### src/rtl/axi_lite_pkg.sv
`default_nettype none
// ============================================================================
// Module   : axi_lite_pkg
// Brief    : Response codes, register offsets, FSM states and address decode
//            shared by the AXI-Lite register slaves.
// Revision : 1.0 - initial release
// ============================================================================
package axi_lite_pkg;

    localparam logic [1:0] RESP_OKAY   = 2'd0;
    localparam logic [1:0] RESP_SLVERR = 2'd2;

    localparam logic [3:0] REG0_OFF    = 4'h0;
    localparam logic [3:0] REG1_OFF    = 4'h4;
    localparam logic [3:0] WR_CNT_OFF  = 4'h8;
    localparam logic [3:0] ERR_CNT_OFF = 4'hC;

    typedef enum logic [0:0] {
        W_IDLE = 1'b0,
        W_RESP = 1'b1
    } wr_state_t;

    typedef enum logic [0:0] {
        R_IDLE = 1'b0,
        R_DATA = 1'b1
    } rd_state_t;

    typedef struct packed {
        logic       rd_ok;
        logic       wr_ok;
        logic [1:0] idx;
    } dec_t;

    // The base is 16-byte aligned, so the upper address bits select the bank.
    function automatic dec_t decode_addr(input logic [31:0] addr, input logic [31:0] base);
        dec_t       d;
        logic [3:0] off;
        off     = addr[3:0] - base[3:0];
        d.idx   = off[3:2];
        d.rd_ok = (addr[31:4] == base[31:4]) && (off[1:0] == 2'b00);
        d.wr_ok = d.rd_ok && ((off == REG0_OFF) || (off == REG1_OFF));
        return d;
    endfunction

endpackage
`default_nettype wire

### src/rtl/axi_lite_reg_slave.sv
`default_nettype none
// ============================================================================
// Module   : axi_lite_reg_slave
// Brief    : AXI-Lite responder with two RW registers, a write counter and an
//            error counter; independent write and read channel FSMs.
// Revision : 1.0 - initial release
// ============================================================================
module axi_lite_reg_slave
    import axi_lite_pkg::*;
#(
    parameter int DATA_WIDTH = 32,
    parameter int ADDR_WIDTH = 8,
    parameter int RESP_WIDTH = 3,
    parameter int BASE_ADDR  = 0
) (
    input  logic                    s_axi_aclk,
    input  logic                    s_axi_aresetn,
    input  logic [ADDR_WIDTH-1:0]   s_axi_awaddr,
    input  logic                    s_axi_awvalid,
    output logic                    s_axi_awready,
    input  logic [DATA_WIDTH-1:0]   s_axi_wdata,
    input  logic [DATA_WIDTH/8:0]   s_axi_wstrb,
    input  logic                    s_axi_wvalid,
    output logic                    s_axi_wready,
    output logic [RESP_WIDTH-1:0]   s_axi_bresp,
    output logic                    s_axi_bvalid,
    input  logic                    s_axi_bready,
    input  logic [ADDR_WIDTH-1:0]   s_axi_araddr,
    input  logic                    s_axi_arvalid,
    output logic                    s_axi_arready,
    output logic [DATA_WIDTH-1:0]   s_axi_rdata,
    output logic [RESP_WIDTH-1:0]   s_axi_rresp,
    output logic                    s_axi_rvalid,
    input  logic                    s_axi_rready
);

    localparam int STRB_WIDTH = DATA_WIDTH / 8;

    // Register bank
    logic [DATA_WIDTH-1:0]  r_reg0;
    logic [DATA_WIDTH-1:0]  r_reg1;
    logic [DATA_WIDTH-1:0]  r_wr_cnt;
    logic [DATA_WIDTH-1:0]  r_err_cnt;

    // Write channel
    wr_state_t              r_wr_state;
    wr_state_t              w_wr_state_nxt;
    logic                   r_aw_done;
    logic                   r_w_done;
    logic                   w_aw_done_nxt;
    logic                   w_w_done_nxt;
    logic                   r_awready;
    logic                   r_wready;
    logic                   w_awready_nxt;
    logic                   w_wready_nxt;
    logic                   r_bvalid;
    logic                   w_bvalid_nxt;
    logic [RESP_WIDTH-1:0]  r_bresp;
    logic [RESP_WIDTH-1:0]  w_bresp_nxt;
    logic [ADDR_WIDTH-1:0]  r_awaddr;
    logic [DATA_WIDTH-1:0]  r_wdata;
    logic [STRB_WIDTH-1:0]  r_wstrb;
    logic                   w_aw_hs;
    logic                   w_w_hs;
    logic                   w_wr_commit;
    logic                   w_wr_err;
    dec_t                   w_wr_dec;
    logic [DATA_WIDTH-1:0]  w_wr_old;
    logic [DATA_WIDTH-1:0]  w_wr_merged;

    // Read channel
    rd_state_t              r_rd_state;
    rd_state_t              w_rd_state_nxt;
    logic                   r_arready;
    logic                   w_arready_nxt;
    logic                   r_rvalid;
    logic                   w_rvalid_nxt;
    logic [DATA_WIDTH-1:0]  r_rdata;
    logic [DATA_WIDTH-1:0]  w_rdata_nxt;
    logic [RESP_WIDTH-1:0]  r_rresp;
    logic [RESP_WIDTH-1:0]  w_rresp_nxt;
    logic                   w_ar_hs;
    logic                   w_rd_err;
    dec_t                   w_rd_dec;
    logic [DATA_WIDTH-1:0]  w_rd_val;

    logic [1:0]             w_err_inc;
    logic                   w_unused_ok;

    assign w_aw_hs  = s_axi_awvalid & r_awready;
    assign w_w_hs   = s_axi_wvalid  & r_wready;
    assign w_ar_hs  = s_axi_arvalid & r_arready;

    assign w_wr_dec = decode_addr(32'(r_awaddr), 32'(BASE_ADDR));
    assign w_rd_dec = decode_addr(32'(s_axi_araddr), 32'(BASE_ADDR));

    assign w_unused_ok = &{1'b0, s_axi_wstrb[STRB_WIDTH], w_wr_dec.rd_ok, w_rd_dec.wr_ok};

    // ------------------------------------------------------------------
    // Write FSM
    // ------------------------------------------------------------------
    always_ff @(posedge s_axi_aclk or negedge s_axi_aresetn) begin
        if (!s_axi_aresetn) begin
            r_wr_state <= W_IDLE;
            r_aw_done  <= 1'b0;
            r_w_done   <= 1'b0;
            r_awready  <= 1'b0;
            r_wready   <= 1'b0;
            r_bvalid   <= 1'b0;
            r_bresp    <= '0;
        end else begin
            r_wr_state <= w_wr_state_nxt;
            r_aw_done  <= w_aw_done_nxt;
            r_w_done   <= w_w_done_nxt;
            r_awready  <= w_awready_nxt;
            r_wready   <= w_wready_nxt;
            r_bvalid   <= w_bvalid_nxt;
            r_bresp    <= w_bresp_nxt;
        end
    end

    always_comb begin
        w_wr_state_nxt = r_wr_state;
        w_aw_done_nxt  = r_aw_done;
        w_w_done_nxt   = r_w_done;
        w_bvalid_nxt   = r_bvalid;
        w_bresp_nxt    = r_bresp;
        w_wr_commit    = 1'b0;
        case (r_wr_state)
            W_IDLE: begin
                // Commit one cycle after both channels have been captured.
                if (r_aw_done && r_w_done) begin
                    w_wr_commit    = 1'b1;
                    w_wr_state_nxt = W_RESP;
                    w_aw_done_nxt  = 1'b0;
                    w_w_done_nxt   = 1'b0;
                    w_bvalid_nxt   = 1'b1;
                    w_bresp_nxt    = w_wr_dec.wr_ok ? RESP_WIDTH'(RESP_OKAY)
                                                    : RESP_WIDTH'(RESP_SLVERR);
                end else begin
                    if (w_aw_hs) begin
                        w_aw_done_nxt = 1'b1;
                    end
                    if (w_w_hs) begin
                        w_w_done_nxt = 1'b1;
                    end
                end
            end
            W_RESP: begin
                if (s_axi_bready) begin
                    w_bvalid_nxt   = 1'b0;
                    w_wr_state_nxt = W_IDLE;
                end
            end
            default: begin
                w_wr_state_nxt = W_IDLE;
            end
        endcase
        w_awready_nxt = (w_wr_state_nxt == W_IDLE) && !w_aw_done_nxt;
        w_wready_nxt  = (w_wr_state_nxt == W_IDLE) && !w_w_done_nxt;
    end

    assign w_wr_err = w_wr_commit && !w_wr_dec.wr_ok;

    always_ff @(posedge s_axi_aclk or negedge s_axi_aresetn) begin
        if (!s_axi_aresetn) begin
            r_awaddr <= '0;
            r_wdata  <= '0;
            r_wstrb  <= '0;
        end else begin
            if (w_aw_hs) begin
                r_awaddr <= s_axi_awaddr;
            end
            if (w_w_hs) begin
                r_wdata <= s_axi_wdata;
                r_wstrb <= s_axi_wstrb[STRB_WIDTH-1:0];
            end
        end
    end

    assign w_wr_old = w_wr_dec.idx[0] ? r_reg1 : r_reg0;

    always_comb begin
        w_wr_merged = w_wr_old;
        for (int i = 0; i < STRB_WIDTH; i++) begin
            if (r_wstrb[i]) begin
                w_wr_merged[8*i +: 8] = r_wdata[8*i +: 8];
            end
        end
    end

    // ------------------------------------------------------------------
    // Read FSM
    // ------------------------------------------------------------------
    always_ff @(posedge s_axi_aclk or negedge s_axi_aresetn) begin
        if (!s_axi_aresetn) begin
            r_rd_state <= R_IDLE;
            r_arready  <= 1'b0;
            r_rvalid   <= 1'b0;
            r_rdata    <= '0;
            r_rresp    <= '0;
        end else begin
            r_rd_state <= w_rd_state_nxt;
            r_arready  <= w_arready_nxt;
            r_rvalid   <= w_rvalid_nxt;
            r_rdata    <= w_rdata_nxt;
            r_rresp    <= w_rresp_nxt;
        end
    end

    always_comb begin
        w_rd_val = '0;
        case ({w_rd_dec.idx, 2'b00})
            REG0_OFF:    w_rd_val = r_reg0;
            REG1_OFF:    w_rd_val = r_reg1;
            WR_CNT_OFF:  w_rd_val = r_wr_cnt;
            ERR_CNT_OFF: w_rd_val = r_err_cnt;
            default:     w_rd_val = '0;
        endcase
    end

    always_comb begin
        w_rd_state_nxt = r_rd_state;
        w_rvalid_nxt   = r_rvalid;
        w_rdata_nxt    = r_rdata;
        w_rresp_nxt    = r_rresp;
        w_rd_err       = 1'b0;
        case (r_rd_state)
            R_IDLE: begin
                if (w_ar_hs) begin
                    w_rd_state_nxt = R_DATA;
                    w_rvalid_nxt   = 1'b1;
                    w_rdata_nxt    = w_rd_dec.rd_ok ? w_rd_val : '0;
                    w_rresp_nxt    = w_rd_dec.rd_ok ? RESP_WIDTH'(RESP_OKAY)
                                                    : RESP_WIDTH'(RESP_SLVERR);
                    w_rd_err       = !w_rd_dec.rd_ok;
                end
            end
            R_DATA: begin
                if (s_axi_rready) begin
                    w_rvalid_nxt   = 1'b0;
                    w_rd_state_nxt = R_IDLE;
                end
            end
            default: begin
                w_rd_state_nxt = R_IDLE;
            end
        endcase
        w_arready_nxt = (w_rd_state_nxt == R_IDLE);
    end

    // ------------------------------------------------------------------
    // Register bank and counters
    // ------------------------------------------------------------------
    assign w_err_inc = {1'b0, w_wr_err} + {1'b0, w_rd_err};

    always_ff @(posedge s_axi_aclk or negedge s_axi_aresetn) begin
        if (!s_axi_aresetn) begin
            r_reg0    <= '0;
            r_reg1    <= '0;
            r_wr_cnt  <= '0;
            r_err_cnt <= '0;
        end else begin
            if (w_wr_commit && w_wr_dec.wr_ok) begin
                if (w_wr_dec.idx[0]) begin
                    r_reg1 <= w_wr_merged;
                end else begin
                    r_reg0 <= w_wr_merged;
                end
                r_wr_cnt <= r_wr_cnt + DATA_WIDTH'(1);
            end
            // Read and write errors on the same edge both count.
            r_err_cnt <= r_err_cnt + DATA_WIDTH'(w_err_inc);
        end
    end

    assign s_axi_awready = r_awready;
    assign s_axi_wready  = r_wready;
    assign s_axi_bvalid  = r_bvalid;
    assign s_axi_bresp   = r_bresp;
    assign s_axi_arready = r_arready;
    assign s_axi_rvalid  = r_rvalid;
    assign s_axi_rdata   = r_rdata;
    assign s_axi_rresp   = r_rresp;

endmodule
`default_nettype wire

### config.mk
export PLATFORM = asap7
export DESIGN_NAME = axi_lite_reg_slave
export DESIGN_NICKNAME = d
export VERILOG_FILES = /design/src/rtl/axi_lite_pkg.sv /design/src/rtl/axi_lite_reg_slave.sv
export SDC_FILE = /design/constraint.sdc
export NUM_CORES = 1
export LEC_CHECK = 0
export BUFFER_PORTS_ARGS = -buffer_cell BUFx4_ASAP7_75t_R
export CAP_MARGIN = 20
export CORE_UTILIZATION = 25
export CORNER = TC
export CTS_CLUSTER_SIZE = 10
export DETAILED_ROUTE_END_ITERATION = 12
export SETUP_SLACK_MARGIN = 50.0
export SYNTH_ARGS = -nofsm -noshare
export SYNTH_HDL_FRONTEND = slang
export SYNTH_SLANG_ARGS = --single-unit
### constraint.sdc
# times in ps, capacitances in fF
create_clock -name s_axi_aclk -period 490 [get_ports s_axi_aclk]
set_input_delay 147 -clock s_axi_aclk [delete_from_list [all_inputs] [get_ports s_axi_aclk]]
set_output_delay 147 -clock s_axi_aclk [all_outputs]
set_load 2 [all_outputs]
# --- After elaboration in Yosys (flattened, before gate mapping) ---
# Cells that the tools add are included.
totals:
  out_inout_bits: 43
  in_bits: 60
  ff_bits: 219
  elab_cells: 93
op_classes:
  add_sub_neg: 3
  bitwise_logic: 8
  mux: 30
  n_eq_ne: 8
  n_reduce_logical: 25
op_table:
  columns: ["op", "count"]
  rows:
  - ["$pmux W32 S4", 1]
  - ["$mux W32", 2]
  - ["$add A32 B1 Y32 const B", 1]
  - ["$add A32 B2 Y32", 1]
  - ["$mux W8", 4]
  - ["$mux W1", 17]
  - ["$logic_not A4 Y1", 3]
  - ["$reduce_and A2 Y1", 6]
  - ["$logic_and A1 B1 Y1", 8]
  - ["$ne A2 B2 Y1 const B", 4]
  - ["$pmux W1 S2", 4]
  - ["$logic_not A2 Y1", 3]
  - ["$not A1 Y1", 5]
  - ["$eq A2 B2 Y1 const B", 2]
  - ["$eq A4 B3 Y1 const B", 1]
  - ["$logic_not A1 Y1", 4]
  - ["$mux W2", 2]
  - ["$and A1 B1 Y1", 3]
  - ["$add A1 B1 Y2", 1]
  - ["$eq A2 B1 Y1 const B", 1]
  - ["$logic_or A1 B1 Y1", 1]

# --- Depth between registers and ports, before layout ---
# Gate-level depths: netlist (run 1).
logic_depth:
  depth_word: 7
  ltp_mapped: 10

# --- Worst setup path after synthesis (run 1) ---
# OpenSTA, ideal clock, no wires.
synth_timing:
  path_type: "input port to flip-flop"
  start: "input s_axi_arvalid"
  end: "register r_err_cnt[16]"
  path_buffers: 1
  arrival_ps: 487.8
  stages: 10
  required_time_ps: 471.1
  slack_ps: -16.7
  path_cell_list: "INVx1 -> OR3x1 -> OR2x2 -> FAx1 -> INVx1 -> OR4x1 -> OR5x1 -> BUFx2 -> OR5x1 -> XOR2x2"
synth_between:
  elab_chain_cells: 5
synth_lines:
  columns: ["element", "line", "rtl"]
  rows:
  - ["start: declaration", "axi_lite_reg_slave.sv:29", "input logic s_axi_arvalid,"]
  - ["$and A1 B1 Y1", "axi_lite_reg_slave.sv:92", "assign w_ar_hs = s_axi_arvalid & r_arready;"]
  - ["$mux W1", "axi_lite_reg_slave.sv:230", "if (w_ar_hs) begin"]
  - ["$mux W1", "axi_lite_reg_slave.sv:228", "case (r_rd_state)"]
  - ["$add A1 B1 Y2", "axi_lite_reg_slave.sv:255", "assign w_err_inc = {1'b0, w_wr_err} + {1'b0, w_rd_err};"]
  - ["$add A32 B2 Y32", "axi_lite_reg_slave.sv:273", "r_err_cnt <= r_err_cnt + DATA_WIDTH'(w_err_inc);"]
  - ["end signal: assignment", "axi_lite_reg_slave.sv:273", null]
  - ["end: declaration", "axi_lite_reg_slave.sv:43", "logic [DATA_WIDTH-1:0] r_err_cnt;"]
# Every way passes these cells.
# A chain may end at the register's enable or synchronous reset.

# --- Final worst setup path (run 1) ---
layout_timing:
  start: "register r_wr_state"
  end: "register r_err_cnt[16]"
layout_between:
  elab_chain_cells: 4
layout_lines:
  columns: ["element", "line", "rtl"]
  rows:
  - ["start: declaration", "axi_lite_reg_slave.sv:46", "wr_state_t r_wr_state;"]
  - ["start signal: assignment", "axi_lite_reg_slave.sv:112", "r_wr_state <= w_wr_state_nxt;"]
  - ["$mux W1", "axi_lite_reg_slave.sv:129", "case (r_wr_state)"]
  - ["$logic_and A1 B1 Y1", "axi_lite_reg_slave.sv:163", "assign w_wr_err = w_wr_commit && !w_wr_dec.wr_ok;"]
  - ["$add A1 B1 Y2", "axi_lite_reg_slave.sv:255", null]
  - ["$add A32 B2 Y32", "axi_lite_reg_slave.sv:273", null]
# Every way passes these cells.

==> results.tsv, run 1 <==
stage	metric	value	unit
outcome	outcome	completed	
floorplanning	placement_rows	91	
synth	async_reset_ff_frac	1.00	
sta	slew_at_the_pin_closest_to_its_max_slew_limit	177	ps
detailed_routing	number_of_design_rule_violations_left_after_detail_routing	0	
setup_path	startpoint_type	flip-flop	
power	powerDensity	8550	mW/mm2
setup_path	crit_fanout	6	
setup_path	timing.reg2reg.setup_slack	63	ps
synth	postSynthRegisterBits	215	
setup_path	critical-path-top-delay-family	simple AND/OR/NAND/NOR gates	
setup_path	worst-setup-path-type	flip-flop to flip-flop	
power	p_int	1.08	mW
clock_tree	tritoncts	built	
sta	slew_violations	0	
clock_tree	cts.path.max_buffers	3	
floorplanning	floorplan.die.width	26.8	um
synth	warnings_from_yosys	1	
sta	endpoints_failing_setup	0	
floorplanning	dieArea	718	um2
setup_path	cpMaxStageDelayCell	OR5x1	
detailed_routing	drt-wirelength-per-cell	2.09	um
placed_design	post-place-ws	-24.6	ps
global_routing	grt_util_all_layers	0.0524	
sta	timing.setup.tns	0	ps
sta	timing.max_slew.rel_slack	0.446	
global_routing	grt_max_degree	128	
clock_tree	cts.reportedPaths.clkPinSlew	11	ps
sta	fin_hold_ws	49.3	ps
detailed_routing	drt_pass1_iterations	4	
power	share_comb_of_total_power	0.262	
floorplanning	fp.dieH	26.8	um
floorplanning	core_area	608	um2
clock_tree	clockRootBuffer	BUFx8	
sta	grt_setup_unrepaired	yes	
synth	netlist_area	154	um2
placed_design	port_buffers	97	
clock_tree	clock_latency	93	ps
setup_path	critical_path.cell_chain	INVx1 > OR3x2 > AO21x2 > FAx1 > INVx1 > OR4x1 > OR5x1 > OR5x1 > XOR2x2	
finish	post-route-cell-area	186	um2
floorplanning	i_o_pins	103	
sta	final-hold-violation-count	0	
setup_path	endpoint_kind_of_the_worst_setup_timing_path	flip-flop	
sta	finalCriticalPeriod	427	ps
detailed_routing	route.antenna.remaining_nets	0	
global_routing	global_route_wire_length_before_repair	4950	um
power	net-switching-power	510	uW
synth	synth-seq-area-share	0.530	
placed_design	detailedPlacementHpwl	2250	um
global_routing	grt_overflow_total	0	
power	swShare	0.321	
detailed_routing	drt-initial-drc-count	229	
setup_path	critical-path-max-stage-delay	69	ps
synth	dominantRegCellSynth	DFFASRHQNx1	
sta	min_period_over_period	0.872	
finish	area.growth.synth_to_final	20.8	%
power	leakage	135	nW
finish	layout.cells.non_filler	1488	
sta	fin_skew	10.2	ps
sta	final.setup.worst_slack	62.7	ps
power	share_clk_of_total_power	0.332	
power	vdd_ir_drop_max	2.73	mV
clock_tree	h-tree-depth	1	
placed_design	post_dp_cell_area	177	um2
placed_design	place_inst	1454	
finish	share_of_final_layout_standard_cells_stronger_than_drive_strength_1	0.274	
synth	ys_types	28	
power	power.total	1.59	mW
placed_design	place_congestion	0.527	
setup_path	timing.critical_path.required	560	ps
floorplanning	initial_utilization	0.253	
global_routing	vias_in_the_first_global_route	9201	
detailed_routing	vias_per_cell	6.48	
detailed_routing	via_count	9645	
setup_path	arrival	497	ps
clock_tree	post_cts_hold_buffer_count	0	
setup_path	cp.buffers_inverters	2	
clock_tree	cts_inserted_buffers	25	
clock_tree	clock_sink_count	215	
worst_hold_path	min_path_type	input port to async pin	
finish	fin_nets	1368	
detailed_routing	detail_route.wirelength	3120	um
finish	n_antenna_cell	0	
finish	finish.utilization	0.306	
synth	postSynthAreaPerCell	0.156	um2
power	share_seq_of_total_power	0.406	
sta	fmax	2.34	GHz
synth	number_of_standard_cells_after_synthesis	989	
run	maxCapViolCount	0	
==> power groups by stage <==
stage	combinational [mW]	clock, mW	sequential, mW
2_1_floorplan	0.334	0	0.637
3_3_place_gp	0.402	0	0.652
3_5_place_dp	0.406	0	0.653
4_1_cts	0.410	0.535	0.646
5_1_grt	0.441	0.553	0.654
6_report	0.416	0.527	0.644
==> cell type report <==
cell class / instances / area, um2
Clock buffer: 25 / 7.58
Sequential cell: 215 / 81.5
Multi-Input combinational cell: 598 / 63.1
Tap cell: 182 / 5.31
Tie cell: 219 / 9.58
Inverter: 121 / 5.35
Timing Repair Buffer: 127 / 13.3
Fill cell: 2749 / 422
Clock inverter: 1 / 0.0875
==> synthesized netlist by cell type, types with 2 or more instances <==
cell / instances / share of area
OR2x2: 7 / 0.0040
OA21x2: 38 / 0.025
AND2x2: 71 / 0.040
BUFx2: 51 / 0.024
AOI22x1: 2 / 0.0019
AND3x1: 54 / 0.031
OR3x1: 20 / 0.011
DFFASRHQNx1: 215 / 0.53
XOR2x2: 23 / 0.024
NAND3x1: 2 / 0.0021
NAND2x1: 49 / 0.028
XNOR2x2: 31 / 0.032
OA211x2: 32 / 0.024
NOR3x1: 2 / 0.0021
AND5x1: 4 / 0.0030
OR4x1: 13 / 0.0086
OAI22x1: 32 / 0.030
NOR2x1: 49 / 0.028
AO21x1: 77 / 0.044
AND4x1: 3 / 0.0020
OR5x1: 13 / 0.0099
OAI21x1: 9 / 0.0068
INVx1: 121 / 0.034
AOI21x1: 66 / 0.050
BUFx3: 2 / 0.0011
==> registers in the layout, indices dropped and copies added (netlist names), 4 cells and up <==
register	cells
r_reg1	32
r_wstrb	4
r_wdata	32
r_awaddr	8
r_reg0	32
r_wr_cnt	32
s_axi_rdata	32
r_err_cnt	32
==> cell families (layout without fill, tap and decap cells) <==
group           count (synthesis)  after routing  synth area share
other cells                     2            219          0.000569
xor+xnor                       54             54            0.0563
compound gates                256            256             0.182
buf+inv                       174            274            0.0597
fa+ha+maj                       1              1           0.00133
flops                         215            215             0.530
simple gates                  287            287             0.170
==> path summary, 6_finish.rpt <==
kind / startpoint / end / depth (start not counted)
worst max-delay path: r_wr_state / r_err_cnt[16] / 9
worst min-delay path: s_axi_aresetn / s_axi_rvalid / 1
worst max register to register: r_wr_state / r_err_cnt[16] / 9
worst min register to register: s_axi_rdata[30] / s_axi_rdata[30] / 1
max in group asynchronous: s_axi_aresetn / r_reg0[20] / 3
min in group s_axi_aclk: s_axi_rdata[30] / s_axi_rdata[30] / 1
==> routing by layer <==
metal,wire [um],global-route usage,vias up
M1,-,-,3686
M2,1250,0.124,5491
M3,1550,0.105,365
M4,216,0.0121,103
M5,103,0.0141,0
M6,0,0,0
M7,0,0,-
==> cells in the final DEF, fill, tap and decap left out, types with 4 or more instances in the layout <==
cell type / Yosys / layout
AND2x2: 71 / 71
AND3x1: 54 / 54
AND5x1: 4 / 4
AO21x1: 77 / 76
AOI21x1: 66 / 66
BUFx16f: 0 / 22
BUFx3: 2 / 24
BUFx4: 0 / 96
BUFx6f: 0 / 5
DFFASRHQNx1: 215 / 215
INVx1: 121 / 120
NAND2x1: 49 / 49
NOR2x1: 49 / 49
OA211x2: 32 / 32
OA21x2: 38 / 38
OAI21x1: 9 / 9
OAI22x1: 32 / 32
OR2x2: 7 / 7
OR3x1: 20 / 19
OR4x1: 13 / 13
OR5x1: 13 / 13
TIEHIx1: 1 / 215
TIELOx1: 1 / 4
XNOR2x2: 31 / 31
XOR2x2: 23 / 23
==> repair_timing <==
action	CTS	global route
cloned	0	0
pin swaps	1	4
setup buffers	1	6
gates resized for setup	1	1
setup endpoints to repair	1	1
No activity file was read; power rests on OpenSTA's default activity.
==> run 2: changes to the inputs <==
ABC_AREA = 1   (was unset)
CORE_UTILIZATION = 55   (was 25)
PLACE_DENSITY = 0.79   (was unset)
==> run 2 against run 1 <==
  * First-iteration DRC count grew 38%
  * Maximum frequency grew 2.0%
  * Cell count grew 2.5%
  * Combinational power grew 56%
  * Count of clock-buffer cells in the layout grew 13
  * Worst setup slack gained 8.3 ps
  * Power grew 13%
  * Critical endpoint is now r_err_cnt[28]
  * Worst hold slack gained 0.30 ps
  * Via count grew 15%
  * Core utilization grew 35 points
==> results.tsv, run 2 <==
stage	metric	value	unit	change
detailed_routing	routed-wl-m4	367	um	+70%
sta	slew_at_the_pin_closest_to_its_max_slew_limit	217	ps	+40.0 ps
power	share_clk_of_total_power	0.212		-0.120
finish	layout.cells.non_filler	1525		+2.5%
setup_path	endpoint_kind_of_the_worst_setup_timing_path	flip-flop		
finish	finish.utilization	0.653		+0.347
synth	async_reset_ff_frac	1.00		unchanged
synth	top_cell_type_s_share_of_synthesized_area	0.495		-0.0350
power	leakage	137	nW	+1.7%
power	vdd_ir_drop_max	3.36	mV	+23%
sta	final-hold-violation-count	0		unchanged
clock_tree	clock_sink_count	215		unchanged
setup_path	critical-path-max-stage-delay	66	ps	-3 ps
setup_path	arrival	497	ps	about the same
synth	netlist_area	165	um2	+7.1%
placed_design	post_dp_cell_area	185	um2	+4.8%
clock_tree	cts.reportedPaths.clkPinSlew	15	ps	+5 ps
detailed_routing	route.layer.m2.wl	1220	um	-2.2%
finish	share_of_final_layout_standard_cells_stronger_than_drive_strength_1	0.270		-0.00393
run	maxCapViolCount	0		unchanged
synth	postSynthRegisterBits	215		unchanged
power	swShare	0.363		+0.0417
setup_path	endpoint	r_err_cnt[28]		
setup_path	critical_path.cell_chain	INVx2 > OR3x1 > INVx1 > NAND2x1 > FAx1 > INVx1 > NOR2x1 > AND3x4 > INVx4 > NOR2x2 > AND3x4 > NAND2x1 > XOR2x2		
setup_path	critical-path-top-delay-family	simple AND/OR/NAND/NOR gates		
setup_path	cpMaxStageDelayCell	DFFASRHQNx1		
clock_tree	tritoncts	built		
setup_path	worst_r2r_path_depth	13		+4
detailed_routing	drt_pass1_iterations	6		+2
clock_tree	clock_latency	101	ps	+8 ps
power	net-switching-power	652	uW	+28%
detailed_routing	route.antenna.remaining_nets	0		unchanged
floorplanning	dieArea	373	um2	-48%
synth	postSynthAreaPerCell	0.152	um2	-2.5%
global_routing	grt_util_all_layers	0.109		+0.0566
sta	finalCriticalPeriod	419	ps	-8.32 ps
floorplanning	core_area	293	um2	-52%
placed_design	post-place-ws	19.3	ps	+44.0 ps
sta	timing.max_slew.rel_slack	0.321		-0.125
detailed_routing	detail_route.wirelength	3280	um	+5.2%
finish	final_layout_fill_cell_count	1486		-46%
setup_path	path_depth	13		+4
detailed_routing	number_of_design_rule_violations_left_after_detail_routing	0		unchanged
floorplanning	fp.dieH	19.3	um	-28%
synth	ys_types	32		+14%
global_routing	grt_max_degree	79		-38%
synth	netlist_top_cells_area	DFFASRHQNx1, AO21x1, NAND2x1		
placed_design	place_congestion	0.612		+16%
setup_path	crit_path_start	r_wr_state		
setup_path	worst-setup-path-type	flip-flop to flip-flop		
power	share_comb_of_total_power	0.361		+0.099
floorplanning	floorplan.die.width	19.3	um	-28%
synth	synth-seq-area-share	0.495		-0.0350
setup_path	timing.reg2reg.setup_slack	71	ps	+8 ps
sta	final.setup.worst_slack	71.0	ps	+8.32 ps
finish	post-route-cell-area	191	um2	+2.9%
global_routing	grt_overflow_total	0		unchanged
clock_tree	post-cts-setup-buffers	0		-1
synth	synth_largest_area_cell	DFFASRHQNx1		
clock_tree	cts_resized	0		-1
setup_path	startpoint_type	flip-flop		
detailed_routing	vias_per_cell	7.25		+12%
setup_path	crit_fanout	5		-1
power	power.total	1.80	mW	+13%
floorplanning	initial_utilization	0.562		+0.309
power	share_seq_of_total_power	0.427		+0.021
finish	most-common-layout-cells	DFFASRHQNx1, TIEHIx1, NAND2x1, AO21x1, INVx1		
sta	min_period_over_period	0.855		-0.0170
clock_tree	cts.path.max_buffers	3		unchanged
detailed_routing	drt-wirelength-per-cell	2.15	um	+2.7%
sta	fin_skew	7.87	ps	-2.31 ps
detailed_routing	drt-initial-drc-count	316		+38%
clock_tree	h-tree-depth	1		unchanged
finish	n_antenna_cell	0		unchanged
synth	dominantRegCellSynth	DFFASRHQNx1		
synth	number_of_standard_cells_after_synthesis	1086		+9.8%
finish	multi_input_area	73.7	um2	+17%
synth	synth.cells.most_frequent	DFFASRHQNx1, AO21x1, NAND2x1, INVx1, NOR2x1		
finish	seq_area	81.5	um2	unchanged
outcome	outcome	completed		
setup_path	r2r-start	r_wr_state		
clock_tree	clockRootBuffer	BUFx4		
placed_design	port_buffers	97		unchanged
worst_hold_path	min_path_type	input port to async pin		
floorplanning	i_o_pins	103		unchanged
finish	area.growth.synth_to_final	16.1	%	
sta	timing.setup.tns	0	ps	unchanged
clock_tree	cts_inserted_buffers	26		+4.0%
finish	fin_nets	1449		+5.9%
setup_path	timing.critical_path.required	569	ps	+9 ps
floorplanning	placement_rows	63		-31%
sta	fin_hold_ws	49.6	ps	+0.299 ps
setup_path	cp.buffers_inverters	4		+2
sta	slew_violations	0		unchanged
power	p_int	1.15	mW	+6.3%
setup_path	reg2reg_to	r_err_cnt[28]		
sta	fmax	2.39	GHz	+2.0%
synth	synth_most_common_cell	DFFASRHQNx1		
sta	grt_setup_unrepaired	no		
detailed_routing	via_count	11100		+15%
synth	warnings_from_yosys	1		unchanged
placed_design	detailedPlacementHpwl	2460	um	+9.3%
sta	endpoints_failing_setup	0		unchanged
global_routing	vias_in_the_first_global_route	10000		+9.0%
placed_design	place_inst	1486		+2.2%
detailed_routing	m3WireLength	1590	um	+2.8%
global_routing	global_route_wire_length_before_repair	5230	um	+5.6%
power	powerDensity	9400	mW/mm2	+10%
clock_tree	post_cts_hold_buffer_count	0		unchanged
==> run 2: changes by cell type in the layout (fill, tap and decap cells not counted), sizes merged, moves of 20 or more <==
| cell | change |
|---|---|
| NOR2 | +53 |
| AO21 | +35 |
| NAND2 | +65 |
| AND2 | -58 |
| OA22 | +32 |
| OA21 | +53 |
| XOR2 | +20 |
| OAI21 | +26 |
| AOI21 | -60 |
| XNOR2 | -23 |
| AND3 | -24 |
==> run 2: kinds of logic (layout without fill, tap and decap cells) <==
| group | after synthesis | count (layout) | synth area share |
|---|---|---|---|
| AOI/OAI and AO/OA | 333 | 333 | 0.220 |
| xor gates and xnor gates | 51 | 51 | 0.0497 |
| adders and majority gates | 1 | 1 | 0.00124 |
| buffers and inverters | 170 | 266 | 0.0592 |
| DFF | 215 | 215 | 0.495 |
| other | 2 | 219 | 0.000531 |
| and+or+nand+nor | 314 | 314 | 0.175 |
==> run 2: power groups by stage <==
stage | clock network (mW) | logic [mW] | registers, mW
after floorplan | 0 | 0.594 | 0.723
after global placement | 0 | 0.635 | 0.771
after detailed placement | 0 | 0.647 | 0.773
after CTS | 0.385 | 0.648 | 0.764
after global routing | 0.403 | 0.681 | 0.775
final | 0.382 | 0.648 | 0.768
==> run 2: how the worst min path moves through the flow <==
stage | start | endpoint | slack, ps | cells after the start
final | s_axi_aresetn | r_wr_state | 50 | 1
after global placement | s_axi_bvalid | s_axi_bvalid | 57 | 1
after detailed placement | s_axi_rvalid | s_axi_rvalid | 58 | 1
after CTS | s_axi_bvalid | s_axi_bvalid | 58 | 1
after global routing | s_axi_aresetn | s_axi_bvalid | 51 | 1
after floorplan | s_axi_bvalid | s_axi_bvalid | 55 | 1
==> run 2: cell type report <==
cell class                      count  area share
Multi-Input combinational cell    699       0.385
Clock inverter                      1     0.00183
Tie cell                          219      0.0501
Tap cell                          126      0.0192
Timing Repair Buffer              115      0.0628
Sequential cell                   215       0.426
Clock buffer                       38      0.0284
Inverter                          112      0.0261
==> run 2: routing by layer <==
| layer | part of all wire | up-vias | track usage |
|---|---|---|---|
| M1 | - | 4009 | - |
| M2 | 0.37 | 6160 | 0.279 |
| M3 | 0.48 | 776 | 0.214 |
| M4 | 0.11 | 114 | 0.0238 |
| M5 | 0.030 | 0 | 0.0205 |
| M6 | 0 | 0 | 0 |
| M7 | 0 | - | 0 |
==> run 3: changes to the inputs <==
CELL_PAD_IN_SITES_DETAIL_PLACEMENT = 0   (was unset)
CELL_PAD_IN_SITES_GLOBAL_PLACEMENT = 2   (was unset)
CORE_UTILIZATION = 38   (was 55)
PLACE_DENSITY = unset   (was 0.79)
PLACE_DENSITY_LB_ADDON = 0.1   (was unset)
==> run 3 against run 2 <==
  * Via count rose by 0.33%
  * Clock power increased by 32%
  * First-iteration DRC count decreased by 37%
  * Worst setup slack worse by 4.0 ps
  * Cell area up 1.9%
  * Die area rose by 40%
  * Worst hold slack worse by 14 ps
  * Combinational power down 0.6%
  * Core utilization shrank 20 points
  * Non-clock buffer count increased by 4
  * Largest cell class unchanged
  * Highest routed layer unchanged
==> results.tsv, run 3 (same netlist as run 2, synthesis figures left out) <==
stage	metric	value	unit	change
setup_path	r2r-start	r_awaddr[4]		
worst_hold_path	min_path_type	input port to async pin		
placed_design	port_buffers	97		unchanged
sta	endpoints_failing_setup	0		unchanged
detailed_routing	detail_route.wirelength	3820	um	+16%
global_routing	global_route_wire_length_before_repair	5820	um	+11%
sta	slew_at_the_pin_closest_to_its_max_slew_limit	190	ps	-27.0 ps
finish	final_layout_fill_cell_count	2250		+51%
power	leakage	142	nW	+3.6%
outcome	outcome	completed		
sta	final.setup.worst_slack	67.0	ps	-4.00 ps
clock_tree	post-cts-setup-buffers	0		unchanged
clock_tree	h-tree-depth	1		unchanged
floorplanning	initial_utilization	0.386		-0.176
clock_tree	clockRootBuffer	BUFx4		
detailed_routing	route.antenna.remaining_nets	0		unchanged
finish	fin_nets	1456		+0.48%
placed_design	post-place-ws	13.6	ps	-5.72 ps
floorplanning	placement_rows	76		+21%
placed_design	place_inst	1516		+2.0%
sta	finalCriticalPeriod	423	ps	+4.00 ps
global_routing	grt_max_degree	74		-6.3%
detailed_routing	drt-wirelength-per-cell	2.43	um	+13%
finish	seq_area	81.5	um2	unchanged
floorplanning	i_o_pins	103		unchanged
power	powerDensity	9880	mW/mm2	+5.1%
floorplanning	core_area	427	um2	+46%
placed_design	place_congestion	0.556		-9.3%
global_routing	grt_util_all_layers	0.0876		-0.0214
global_routing	vias_in_the_first_global_route	9922		-1.1%
finish	share_of_final_layout_standard_cells_stronger_than_drive_strength_1	0.280		+0.00978
detailed_routing	vias_per_cell	7.07		-2.6%
floorplanning	floorplan.die.width	22.8	um	+18%
detailed_routing	via_count	11100		+0.33%
setup_path	timing.critical_path.required	572	ps	+3 ps
setup_path	reg2reg_to	r_err_cnt[26]		
floorplanning	fp.dieH	22.8	um	+18%
sta	slew_violations	0		unchanged
setup_path	crit_fanout	5		unchanged
clock_tree	clock_latency	106	ps	+5 ps
finish	n_antenna_cell	0		unchanged
clock_tree	cts.reportedPaths.clkPinSlew	16	ps	about the same
sta	timing.max_slew.rel_slack	0.405		+0.0844
sta	grt_setup_unrepaired	no		
clock_tree	clock_sink_count	215		unchanged
clock_tree	cts_inserted_buffers	29		+12%
clock_tree	cts.path.max_buffers	3		unchanged
run	maxCapViolCount	0		unchanged
finish	most-common-layout-cells	DFFASRHQNx1, TIEHIx1, NAND2x1, AO21x1, INVx1		
setup_path	startpoint_type	flip-flop		
power	power.total	1.93	mW	+7.1%
placed_design	detailedPlacementHpwl	2770	um	+13%
clock_tree	cts_resized	0		unchanged
setup_path	timing.reg2reg.setup_slack	67	ps	-4 ps
finish	multi_input_area	73.7	um2	unchanged
power	vdd_ir_drop_max	2.74	mV	-18%
clock_tree	post_cts_hold_buffer_count	0		unchanged
detailed_routing	number_of_design_rule_violations_left_after_detail_routing	0		unchanged
detailed_routing	drt-initial-drc-count	198		-37%
finish	area.growth.synth_to_final	18.4	%	
setup_path	worst_r2r_path_depth	13		unchanged
global_routing	grt_overflow_total	0		unchanged
sta	final-hold-violation-count	0		unchanged
setup_path	worst-setup-path-type	flip-flop to flip-flop		
floorplanning	dieArea	521	um2	+40%
detailed_routing	drt_pass1_iterations	3		-3
sta	timing.setup.tns	0	ps	unchanged
sta	fmax	2.36	GHz	-0.95%
finish	layout.cells.non_filler	1570		+3.0%
sta	min_period_over_period	0.863		+0.00817
setup_path	arrival	505	ps	+7 ps
sta	fin_skew	9.16	ps	+1.29 ps
setup_path	endpoint_kind_of_the_worst_setup_timing_path	flip-flop		
clock_tree	tritoncts	built		
[run 3: worst max-delay path, cell delays in order (launching register included)]
cell and delay (ps):
DFFASRHQNx1 67, NAND2x1 23, NOR2x1 14, NAND2x1 36, NAND2x1 25, FAx1 43, INVx1 19, NOR2x1 24
AND3x4 40, INVx4 11, NOR2x2 14, AND3x4 32, NAND2x1 11, XOR2x2 33
[run 3: metal layers]
| layer | vias to the layer above | wire (um) | GRT usage | share of wire |
|---|---|---|---|---|
| M7 | - | 0 | 0 | 0 |
| M6 | 0 | 0 | 0 | 0 |
| M5 | 0 | 115 | 0.0181 | 0.030 |
| M4 | 111 | 242 | 0.0227 | 0.063 |
| M3 | 454 | 1740 | 0.161 | 0.45 |
| M2 | 6496 | 1720 | 0.230 | 0.45 |
| M1 | 4034 | - | - | - |
[run 3: report_power, final]
part	total, mW	switching (mW)	leakage [nW]	internal (mW)
clock network	0.506	0.199	10.9	0.308
registers	0.775	0.168	34.0	0.607
logic	0.644	0.309	96.8	0.335
[run 3: how the worst max path moves through the flow]
stage,startpoint,endpoint,slack (ps)
finish,r_awaddr[4],r_err_cnt[26],67
global route,r_awaddr[4],r_err_cnt[28],54
CTS,r_awaddr[4],r_err_cnt[26],67
detailed placement,s_axi_arvalid,r_err_cnt[28],14
global placement,s_axi_arvalid,r_err_cnt[26],15
floorplan,s_axi_arvalid,r_err_cnt[26],41
[run 3: layout make-up]
| class | instances | share of cell area |
|---|---|---|
| flip-flops and latches | 215 | 0.418 |
| well taps | 152 | 0.0227 |
| multi-input cells | 699 | 0.378 |
| tie cells | 219 | 0.0491 |
| clock inverters | 2 | 0.000972 |
| repair buffers | 119 | 0.0645 |
| clock buffers | 52 | 0.0411 |
| inverters | 112 | 0.0256 |
[run 3: per-stage QoR]
stage | hold WS (ps) | instance area [um2] | util
floorplan | 55.2 | 175 | -
global placement | 57.3 | 187 | 0.438
detailed placement | 57.4 | 187 | 0.438
CTS | 46.5 | 195 | 0.457
global route | 36.7 | 195 | 0.457
finish | 35.3 | 195 | 0.457
